$ cat src/rtl/da_fir_engine.sv
`default_nettype none
// ============================================================================
// Module   : da_fir_engine
// Brief    : Bit-serial distributed-arithmetic FIR. Each accepted sample is
//            processed MSB first over DATA_W cycles. The coefficient
//            partial-sum LUT is fixed at elaboration.
//            Optional macro DA_FIR_SAT_EN saturates DOUT instead of wrapping.
// Revision : 1.0 - initial release
// ============================================================================
module da_fir_engine #(
  parameter int          DATA_W = 8,
  parameter int          TAPS   = 4,
  parameter int          COEF_W = 8,
  parameter int unsigned C0     = 2,
  parameter int unsigned C1     = 4,
  parameter int unsigned C2     = 4,
  parameter int unsigned C3     = 2,
  parameter int          OUT_W  = 18
) (
  input  logic              CLK,
  input  logic              RESET,
  input  logic [DATA_W-1:0] DIN,
  input  logic              DIN_VALID,
  output logic              DIN_READY,
  output logic [OUT_W-1:0]  DOUT,
  output logic              DOUT_VALID,
  output logic              BUSY
);

  localparam int c_lut_w = COEF_W + 2;
  localparam int c_lut_n = 1 << TAPS;
  localparam int c_acc_w = DATA_W + COEF_W + 2;
  localparam int c_cnt_w = $clog2(DATA_W);

  localparam logic [1:0] c_st_idle  = 2'd0;
  localparam logic [1:0] c_st_accum = 2'd1;
  localparam logic [1:0] c_st_done  = 2'd2;

  logic [1:0]         r_state;
  logic [1:0]         w_state_nxt;
  logic [DATA_W-1:0]  r_x [TAPS];
  logic [c_acc_w-1:0] r_acc;
  logic [c_cnt_w-1:0] r_bit_cnt;
  logic [OUT_W-1:0]   r_dout;
  logic               r_dout_valid;

  logic [c_lut_w-1:0] w_lut [c_lut_n];
  logic [TAPS-1:0]    w_addr;
  logic [c_cnt_w-1:0] w_bit_sel;
  logic               w_last_bit;
  logic [OUT_W-1:0]   w_dout_nxt;

  // Entry a holds the sum of every coefficient whose tap bit is set in a.
  function automatic logic [c_lut_w-1:0] lut_entry(input int unsigned a);
    int unsigned s;
    s = 0;
    if (a[0]) s += C0;
    if (a[1]) s += C1;
    if (TAPS > 2 && a[2]) s += C2;
    if (TAPS > 3 && a[3]) s += C3;
    return s[c_lut_w-1:0];
  endfunction

  for (genvar a = 0; a < c_lut_n; a++) begin : g_lut
    assign w_lut[a] = lut_entry(a);
  end

  assign w_bit_sel  = c_cnt_w'(DATA_W - 1) - r_bit_cnt;
  assign w_last_bit = (r_bit_cnt == c_cnt_w'(DATA_W - 1));

  for (genvar k = 0; k < TAPS; k++) begin : g_addr
    assign w_addr[k] = r_x[k][w_bit_sel];
  end

`ifdef DA_FIR_SAT_EN
  localparam int c_ext_w = (OUT_W > c_acc_w) ? OUT_W : c_acc_w;
  logic [c_ext_w-1:0] w_acc_ext;
  logic               w_over;
  assign w_acc_ext  = c_ext_w'(r_acc);
  assign w_over     = (w_acc_ext >> OUT_W) != '0;
  assign w_dout_nxt = w_over ? '1 : w_acc_ext[OUT_W-1:0];
`else
  assign w_dout_nxt = OUT_W'(r_acc);
`endif

  always_ff @(posedge CLK or posedge RESET) begin
    if (RESET) r_state <= c_st_idle;
    else       r_state <= w_state_nxt;
  end

  always_comb begin
    w_state_nxt = r_state;
    case (r_state)
      c_st_idle:  if (DIN_VALID) w_state_nxt = c_st_accum;
      c_st_accum: if (w_last_bit) w_state_nxt = c_st_done;
      c_st_done:  w_state_nxt = c_st_idle;
      default:    w_state_nxt = c_st_idle;
    endcase
  end

  always_comb begin
    DIN_READY = (r_state == c_st_idle);
    BUSY      = (r_state == c_st_accum) || (r_state == c_st_done);
  end

  always_ff @(posedge CLK or posedge RESET) begin
    if (RESET) begin
      for (int k = 0; k < TAPS; k++) r_x[k] <= '0;
      r_acc        <= '0;
      r_bit_cnt    <= '0;
      r_dout       <= '0;
      r_dout_valid <= 1'b0;
    end else begin
      r_dout_valid <= (r_state == c_st_done);
      case (r_state)
        c_st_idle: begin
          if (DIN_VALID) begin
            r_x[0] <= DIN;
            for (int k = 1; k < TAPS; k++) r_x[k] <= r_x[k-1];
            r_acc     <= '0;
            r_bit_cnt <= '0;
          end
        end
        c_st_accum: begin
          r_acc     <= (r_acc << 1) + c_acc_w'(w_lut[w_addr]);
          r_bit_cnt <= r_bit_cnt + 1'b1;
        end
        c_st_done: r_dout <= w_dout_nxt;
        default: ;
      endcase
    end
  end

  assign DOUT       = r_dout;
  assign DOUT_VALID = r_dout_valid;

endmodule
`default_nettype wire

$ cat config.mk
export PLATFORM = asap7
export DESIGN_NAME = da_fir_engine
export DESIGN_NICKNAME = d
export VERILOG_FILES = /design/src/rtl/da_fir_engine.sv
export SDC_FILE = /design/constraint.sdc
export NUM_CORES = 1
export LEC_CHECK = 0
export ABC_CLOCK_PERIOD_IN_PS = 1020
export BUFFER_PORTS_ARGS = -buffer_cell BUFx2_ASAP7_75t_R
export CORE_MARGIN = 1
export CORE_UTILIZATION = 32
export CORNER = WC
export DETAILED_ROUTE_END_ITERATION = 12
export MAX_ROUTING_LAYER = M5
export SETUP_SLACK_MARGIN = 5.0
export SYNTH_ARGS = -nofsm -noshare
export SYNTH_HDL_FRONTEND = slang
export SYNTH_SLANG_ARGS = --single-unit
$ cat constraint.sdc
# times in ps, capacitances in fF
create_clock -name CLK -period 1020 [get_ports CLK]
set_clock_uncertainty 10 [all_clocks]
set_input_delay 153 -clock CLK [delete_from_list [all_inputs] [get_ports CLK]]
set_output_delay 153 -clock CLK [all_outputs]
set_load 0.5 [all_outputs]
==> results.yml, run 1 <==
sta:
  period_needed_ps: 947
  tns_ps: 0
  drv_slew: 0
  rsz0062_at_grt: "no"
  slew-limit-headroom_pct: 29.6
  finalSetupViolations: 0
  period_share_pct: 92.9
  finalHoldViolations: 0
  tightest_slew_ps: 225
  fmax_mhz: 1060
  holdWs_ps: 76.4
setup_path:
  r2r-end: "r_acc[17]"
  worstPathRequired_ps: 1093
  cp.arrival_ps: 1020
  crit_family: "simple AND/OR/NAND/NOR gates"
  startpoint: "r_bit_cnt[0]"
  cp_common_cell: "OR3x1"
  critical_path.max_fanout: 31
  crit_buf_inv: 1
  r2r-start: "r_bit_cnt[0]"
  critPathCaptureType: "register"
  r2r_cells: 15
  r2r_slack_ps: 73
  path_class: "reg -> reg"
  worstSetupStartpointType: "register"
  slowest_delay_ps: 109
  cp_num_cells: 15
  crit_chain: "BUFx3, NAND2x1, OA211x2, OR3x1, NAND2x1, NOR2x1, FAx1, NOR2x1, FAx1, OR5x2, OR3x1, OR2x2, OR3x1, OR3x1, AO32x1"
  slowest_stage: "OR5x2"
  crit_end: "r_acc[17]"
clock_tree:
  cts_buffer_depth: 2
  clock-sinks: 72
  cts_tree: "built"
  numCtsBuffers: 9
  clk_pin_slew_ps: 31
  cts-resized-gates: 0
  cts-hold-fix-buffers: 0
  root_buffer: "BUFx4"
  insertion_delay_ps: 92
  ctsHtreeMaxLevel: 3
  cts_setup_buffers: 0
yosys:
  ys_warn_count: 1
  syn_inst: 377
  synth_cell_types: 27
  synth-seq-area-share_pct: 50.6
  async_reset_ff_share_pct: 100
  post-synth-top-area-fraction_pct: 50.6
  synth_ff_type: "DFFASRHQNx1"
  yosys.area.top_type: "DFFASRHQNx1"
  ys_ff_latch: 72
  syn_area_sq_um: 53.9
  synth_area_per_cell_sq_um: 0.143
  synthTopCellsByArea: "DFFASRHQNx1 (51%), NAND2x1 (8.1%), OA21x2 (7.6%), BUFx2 (4.5%), INVx1 (4.4%)"
place:
  gp_congestion: 0.578
  dp_cells: 545
  io_buffers: 30
  postPlaceCellArea_sq_um: 60.0
  post-dp-hpwl_um: 644
job:
  cap_violations: 0
global_routing:
  grt_pass1_wl_mm: 1.52
  grt_max_degree: 46
  grt.overflow.total: 0
  grt_pass1_vias: 3191
  grt.total_usage_pct: 6.80
cells_and_area:
  num_antenna_cells: 0
  design_area_sq_um: 61.5
  area_growth_pct: 14.1
  drive_gt1_share_pct: 30.1
  finalNonFillerCells: 559
  layout.nets: 475
status:
  status: "finished clean"
detailed_routing:
  via_per_inst: 6.11
  drc: 0
  drtIter0Drc: 99
  drt_wl_total_um: 915
  routedWlPerCell_um: 1.64
  ant_nets: 0
  dr.pass1.iters: 4
  vias: 3416
power:
  vdd_drop_max_uv: 1300
  power_density_nw_per_um2: 5550
  total_power_uw: 342
  total_leakage_power_uw: 0.534
floorplanning:
  dieArea_sq_um: 224
  start_util_pct: 32.9
  die_h_um: 15.0
  rows: 47
  io_pins: 32
  die_w_um: 15.0
  coreArea_sq_um: 164
hold_path:
  hp-class: "reg -> reg"
[sequential cells by signal, summed over array words and instances, names as in the netlist]
register,count
r_x,32
r_acc,17
r_state,2
r_bit_cnt,3
DOUT_VALID,1
DOUT,17
[worst min-delay path by stage]
| stage | from | end | slack (ps) | cells past startpoint |
|---|---|---|---|---|
| floorplan | r_x[1] | r_x[1] | 72 | 1 |
| global placement | r_x[5] | r_x[5] | 76 | 1 |
| detailed placement | r_x[5] | r_x[5] | 77 | 1 |
| CTS | r_x[5] | r_x[5] | 77 | 1 |
| global route | DIN[0] | r_x[24] | 74 | 2 |
| finish | r_x[5] | r_x[5] | 76 | 1 |
[cells in the mapped netlist (all sizes together), types with 12 or more instances]
library cell	n
BUF	35
NAND2	50
DFFASRHQN	72
AND2	16
INV	54
AO32	13
OR2	12
OR3	24
OA21	40
AOI21	13
OA211	14
[metrics by stage]
step	worst slack [ps]	util, %
2_1_floorplan	84.2	-
3_3_place_gp	97.9	36.6
3_5_place_dp	83.8	36.6
4_1_cts	78.6	37.6
5_1_grt	40.0	37.6
6_report	72.5	37.6
[where the power goes]
part | leakage [uW] | switching [uW] | internal [uW] | total [uW]
Sequential | 0.177 | 24.4 | 109 | 133
Combinational | 0.330 | 78.0 | 88.1 | 166
Clock | 0.0266 | 20.5 | 21.6 | 42.1
[logic make-up (layout without fill, tap and decap cells)]
kind of cell             after synthesis  in the layout  synth area share, %
adder cells (fa/ha/maj)                2              2                0.757
XOR/XNOR                               4              4                 1.19
AO/OA/AOI/OAI                         95             95                 19.4
buffers and inverters                 89            106                 9.27
flip-flops                            72             72                 50.6
AND/OR/NAND/NOR                      113            113                 18.6
other                                  2             73                0.162
[layout by cell type (no fill, tap or decap), types with 2 or more instances in the layout]
cell type,Yosys,routed
AO32x1,13,13
AOI21x1,13,13
DFFASRHQNx1,72,72
NAND2x1,50,50
OR2x4,2,2
FAx1,2,2
OAI21x1,5,5
OAI22x1,4,4
BUFx8,0,3
INVx1,54,53
AND2x2,16,16
OA21x2,40,40
OA211x2,14,14
XNOR2x2,3,3
OR2x2,10,10
OR4x1,2,2
BUFx2,33,39
AND3x1,4,4
BUFx4,0,9
TIEHIx1,1,72
NOR2x1,4,4
AO21x1,5,5
OR3x1,24,24
[metal layers]
| metal | track usage (%) | up-vias | wire (um) |
|---|---|---|---|
| M6 | - | 0 | 0 |
| M1 | - | 1309 | - |
| M4 | 2.03 | 20 | 64 |
| M2 | 11.4 | 1936 | 370 |
| M3 | 10.6 | 151 | 461 |
| M5 | 1.47 | 0 | 18 |
| M7 | - | - | 0 |
[layout make-up]
type | count | area (sq um)
Clock buffer | 14 | 1.59
Fill cell | 794 | 102
Inverter | 54 | 2.39
Multi-Input combinational cell | 214 | 21.5
Sequential cell | 72 | 27.3
Tap cell | 94 | 2.74
Tie cell | 73 | 3.19
Timing Repair Buffer | 38 | 2.78
[worst register-to-register path, delay by kind of cell, from the launching register on]
kind,cells,stage delay (ps)
adder cells (fa/ha/maj),2,161
buffers and inverters,1,76
flip-flops,1,85
AND/OR/NAND/NOR,10,503
AO/OA/AOI/OAI,2,106
(Power assumes the default switching activity.)
==> run 2, diff against run 1 <==
--- a/config.mk
+++ b/config.mk
@@ -5,12 +5,14 @@
 export SDC_FILE = /design/constraint.sdc
 export NUM_CORES = 1
 export LEC_CHECK = 0
-export ABC_CLOCK_PERIOD_IN_PS = 1020
+export ABC_CLOCK_PERIOD_IN_PS = 1012
 export BUFFER_PORTS_ARGS = -buffer_cell BUFx2_ASAP7_75t_R
 export CORE_MARGIN = 1
 export CORE_UTILIZATION = 32
 export CORNER = WC
+export CTS_CLUSTER_SIZE = 28
 export DETAILED_ROUTE_END_ITERATION = 12
+export HOLD_SLACK_MARGIN = 2.0
 export MAX_ROUTING_LAYER = M5
 export SETUP_SLACK_MARGIN = 5.0
 export SYNTH_ARGS = -nofsm -noshare
==> constraint.sdc (replaced) <==
# times in ps, capacitances in fF
create_clock -name CLK -period 1012 [get_ports CLK]
set_clock_uncertainty 10 [all_clocks]
set_input_delay 151.8 -clock CLK [delete_from_list [all_inputs] [get_ports CLK]]
set_output_delay 151.8 -clock CLK [all_outputs]
set_load 0.5 [all_outputs]
==> run 2 against run 1 <==
Net effect: register-to-register slack got worse by 4 ps; die area did not move; via count fell by 1.6%; critical path type unchanged; worst hold slack improved by 0.090 ps; non-clock buffer count did not move; sequential cell count did not move; global-route usage fell by 0.16 points; maximum frequency rose by 0.45%; highest routed layer unchanged; wire length fell by 1.4%; critical path depth did not move.
==> results.yml, run 2 (synthesis gave the netlist of run 1 again) <==
status:
  status: "finished clean"
clock_tree:
  clock-sinks: 72
  clk_pin_slew_ps: 33
  ctsHtreeMaxLevel: 3
  cts_setup_buffers: 0
  cts_buffer_depth: 2
  cts-hold-fix-buffers: 0
  numCtsBuffers: 9
  cts_tree: "built"
  insertion_delay_ps: 90
  root_buffer: "BUFx4"
  cts-resized-gates: 0
setup_path:
  cp.arrival_ps: 990
  slowest_delay_ps: 108
  worstPathRequired_ps: 1059
  path_class: "reg -> reg"
  critical_path.max_fanout: 31
  crit_buf_inv: 1
  crit_chain: "BUFx3, NAND2x1, OA211x2, OR3x1, NAND2x1, NOR2x1, FAx1, NOR2x1, FAx1, OR5x2, OR3x1, OR2x2, OR3x1, XNOR2x2, OAI22x1"
  cp_common_cell: "OR3x1"
  crit_family: "simple AND/OR/NAND/NOR gates"
  slowest_stage: "OR5x2"
  critPathCaptureType: "register"
  worstSetupStartpointType: "register"
floorplanning:
  coreArea_sq_um: 164
  io_pins: 32
  start_util_pct: 32.9
  die_h_um: 15.0
  die_w_um: 15.0
  dieArea_sq_um: 224
  rows: 47
power:
  total_power_uw: 349
  power_density_nw_per_um2: 5640
  vdd_drop_max_uv: 1610
  total_leakage_power_uw: 0.540
place:
  postPlaceCellArea_sq_um: 60.0
  io_buffers: 30
  post-dp-hpwl_um: 629
  gp_congestion: 0.554
detailed_routing:
  drt_wl_total_um: 902
  drc: 0
  dr.pass1.iters: 3
  ant_nets: 0
  via_per_inst: 6.01
  drtIter0Drc: 58
  vias: 3363
  routedWlPerCell_um: 1.61
cells_and_area:
  largest_reg_flops: 32
  num_antenna_cells: 0
  design_area_sq_um: 61.8
  area_growth_pct: 14.6
  regMostFlops: "r_x"
  mostFrequentLayoutCells: "DFFASRHQNx1 (72), TIEHIx1 (72), INVx1 (53), NAND2x1 (50), OA21x2 (40)"
  drive_gt1_share_pct: 30.3
  layout.nets: 475
sta:
  tns_ps: 0
  period_needed_ps: 943
  fmax_mhz: 1060
  slew-limit-headroom_pct: 32.9
  drv_slew: 0
  tightest_slew_ps: 215
  period_share_pct: 93.2
  finalSetupViolations: 0
  rsz0062_at_grt: "no"
  finalHoldViolations: 0
global_routing:
  grt_pass1_wl_mm: 1.49
  grt.total_usage_pct: 6.64
  grt_pass1_vias: 3190
  grt_max_degree: 46
  grt.overflow.total: 0
job:
  cap_violations: 0
hold_path:
  hp-class: "reg -> reg"
run 2: cell types whose count changed in the layout (fill, tap and decap cells not counted), sizes merged:
| cell | previous run | this run |
|---|---|---|
| INV | 54 | 55 |
run 2: cell type report:
cell class	instances	area, sq um
well taps	94	2.74
clock buffers	14	1.78
inverters	54	2.39
clock inverters	1	0.0729
flip-flops and latches	72	27.3
tie cells	73	3.19
fillers	808	102
multi-input cells	214	21.5
repair buffers	38	2.78
run 2: power by group:
part	switching, uW	leakage [uW]	internal (uW)
sequential	24.6	0.177	109
clock	21.6	0.0329	25.8
combinational	78.0	0.330	88.7
run 2: routing by layer:
layer	share of wire [%]	routed length (um)	track usage [%]
M4	6.1	55	1.85
M2	41	367	11.3
M6	0	0	-
M5	1.7	15	1.27
M3	52	465	10.5
M7	0	0	-
run 2: metrics by stage:
stage / util [%] / instances / setup slack [ps] / hold WS (ps)
after CTS: 37.7 / 560 / 65.3 / 77.6
final: 37.7 / 560 / 68.8 / 76.5
after global routing: 37.7 / 560 / 31.0 / 74.8
after global placement: 36.6 / 545 / 87.3 / 77.2
after detailed placement: 36.6 / 545 / 73.0 / 76.8
after floorplan: - / 448 / 76.2 / 71.8
run 2: worst paths after layout:
path	to	cells past startpoint	slack (ps)	start
max in group asynchronous	r_acc[14]	3	705	RESET
worst max register to register	r_acc[16]	15	69	r_bit_cnt[0]
worst max-delay path	r_acc[16]	15	69	r_bit_cnt[0]
min in group asynchronous	r_acc[6]	2	95	RESET
worst min-delay path	r_x[17]	1	77	r_x[17]
worst min register to register	r_x[17]	1	77	r_x[17]
run 2: worst reg2reg max path: stages, from the launching register on:
cell,delay (ps)
DFFASRHQNx1,84
BUFx3,76
NAND2x1,33
OA211x2,62
OR3x1,48
NAND2x1,29
NOR2x1,27
FAx1,103
NOR2x1,36
FAx1,55
OR5x2,108
OR3x1,61
OR2x2,48
OR3x1,62
XNOR2x2,47
OAI22x1,21
==> run 3, diff against run 2 <==
--- a/config.mk
+++ b/config.mk
@@ -7,13 +7,15 @@
 export LEC_CHECK = 0
 export ABC_CLOCK_PERIOD_IN_PS = 1012
 export BUFFER_PORTS_ARGS = -buffer_cell BUFx2_ASAP7_75t_R
+export CORE_ASPECT_RATIO = 0.9
 export CORE_MARGIN = 1
-export CORE_UTILIZATION = 32
+export CORE_UTILIZATION = 50
 export CORNER = WC
 export CTS_CLUSTER_SIZE = 28
 export DETAILED_ROUTE_END_ITERATION = 12
 export HOLD_SLACK_MARGIN = 2.0
 export MAX_ROUTING_LAYER = M5
+export PLACE_DENSITY = 0.7
 export SETUP_SLACK_MARGIN = 5.0
 export SYNTH_ARGS = -nofsm -noshare
 export SYNTH_HDL_FRONTEND = slang
==> run 3 against run 2 <==
Net effect: die area fell by 32%; non-clock buffer count did not move; wire length fell by 0.78%; clock power fell by 9.9%; critical path type unchanged.
==> results.yml, run 3 (synthesis gave the netlist of run 1 again) <==
status:
  status: "finished clean"
sta:
  period_share_pct: 93.4
  finalHoldViolations: 0
  drv_slew: 0
  fmax_mhz: 1060
  finalSetupViolations: 0
  period_needed_ps: 945
  fin_ws_ps: 66.8
  slew-limit-headroom_pct: 25.4
  tightest_slew_ps: 239
  rsz0062_at_grt: "no"
  tns_ps: 0
detailed_routing:
  dr.pass1.iters: 3
  routedWlPerCell_um: 1.66
  vias: 3436
  drtIter0Drc: 81
  ant_nets: 0
  via_per_inst: 6.37
  drt_wl_total_um: 895
  drc: 0
clock_tree:
  root_buffer: "BUFx4"
  numCtsBuffers: 9
  insertion_delay_ps: 92
  clk_pin_slew_ps: 37
  cts_setup_buffers: 0
  cts-resized-gates: 0
  ctsHtreeMaxLevel: 3
  cts-hold-fix-buffers: 0
  cts_tree: "built"
  clock-sinks: 72
  cts_buffer_depth: 2
setup_path:
  critical_path.max_fanout: 31
  crit_end: "r_acc[17]"
  worstPathRequired_ps: 1087
  r2r-start: "r_bit_cnt[0]"
  r2r_cells: 14
  worstSetupStartpointType: "register"
  cp.arrival_ps: 1020
  startpoint: "r_bit_cnt[0]"
  critPathCaptureType: "register"
  path_class: "reg -> reg"
  r2r-end: "r_acc[17]"
  r2r_slack_ps: 67
power:
  seq_power_share_pct: 39.0
  switching_power_uw: 128
  p_sw_share_pct: 37.2
  total_power_uw: 345
  vdd_drop_max_uv: 2080
  power_frac_comb_pct: 48.6
  clock_power_share_pct: 12.4
  total_leakage_power_uw: 0.535
  internal_power_uw: 216
  power_density_nw_per_um2: 5660
cells_and_area:
  postLayoutCoreUtil_pct: 57.5
  multi_input_area_sq_um: 21.5
  finalNonFillerCells: 539
  largest_reg_flops: 32
  seq_area_sq_um: 27.3
  fillers: 552
  layout.nets: 475
  area_growth_pct: 13.0
  regMostFlops: "r_x"
  num_antenna_cells: 0
  drive_gt1_share_pct: 30.4
  mostFrequentLayoutCells: "DFFASRHQNx1 (72), TIEHIx1 (72), INVx1 (53), NAND2x1 (50), OA21x2 (40)"
place:
  dp_cells: 523
  post-dp-hpwl_um: 634
  pre_cts_ws_ps: 71.0
  io_buffers: 30
  gp_congestion: 0.582
job:
  cap_violations: 0
floorplanning:
  die_h_um: 11.9
  start_util_pct: 50.9
  coreArea_sq_um: 106
  dieArea_sq_um: 153
  io_pins: 32
  rows: 36
  die_w_um: 12.9
hold_path:
  hp-class: "reg -> reg"
global_routing:
  grt_max_degree: 38
  grt_pass1_vias: 3160
  grt.overflow.total: 0
  grt.total_usage_pct: 9.86
  grt_pass1_wl_mm: 1.48
## run 3: cell count changes in the layout (fill, tap and decap cells not counted), sizes merged
cell	before	now
INV	55	60
BUF	52	48
## run 3: through the flow
stage          hold slack (ps)  area, sq um
2_1_floorplan             71.8         57.0
3_3_place_gp              77.3         59.3
3_5_place_dp              78.0         59.3
4_1_cts                   75.9         60.9
5_1_grt                   72.2         60.9
6_report                  76.0         60.9
## run 3: layout make-up
cell class / instances / area share [%]
inverters: 54 / 3.92
tie cells: 73 / 5.24
well taps: 72 / 3.44
clock inverters: 6 / 0.837
repair buffers: 38 / 4.57
clock buffers: 10 / 1.84
flip-flops and latches: 72 / 44.8
multi-input cells: 214 / 35.4
## run 3: how the worst min path moves through the flow
| stage | to | slack, ps | startpoint | cells after the start |
|---|---|---|---|---|
| after detailed placement | r_x[7] | 78 | r_x[7] | 1 |
| after CTS | r_x[31] | 76 | DIN[7] | 2 |
| after global routing | r_x[31] | 72 | DIN[7] | 2 |
| after floorplan | r_x[1] | 72 | r_x[1] | 1 |
| after global placement | r_x[9] | 77 | r_x[9] | 1 |
| final | r_x[9] | 76 | r_x[9] | 1 |
## run 3: power by group through the flow
stage          Sequential [uW]  Clock (uW)  Combinational [uW]
2_1_floorplan              132           0                 162
3_3_place_gp               136           0                 165
3_5_place_dp               136           0                 168
4_1_cts                    135        43.4                 168
5_1_grt                    137        45.4                 176
6_report                   135        42.7                 167
## run 3: routing by layer
layer / vias up / track usage, % / routed length [um]
M7: - / - / 0
M6: 0 / - / 0
M5: 0 / 2.51 / 26
M4: 25 / 2.29 / 71
M3: 169 / 13.4 / 403
M2: 1931 / 19.4 / 393
M1: 1311 / - / -
## run 3: critical path, stage by stage (launching register included)
cell	delay (ps)
DFFASRHQNx1	87
BUFx3	76
INVx1	46
OA211x2	68
AO21x1	36
OA21x2	42
FAx1	107
NOR2x1	37
FAx1	55
OR5x2	108
OR3x1	60
OR2x2	47
OR3x1	61
OR3x1	48
AO32x1	45
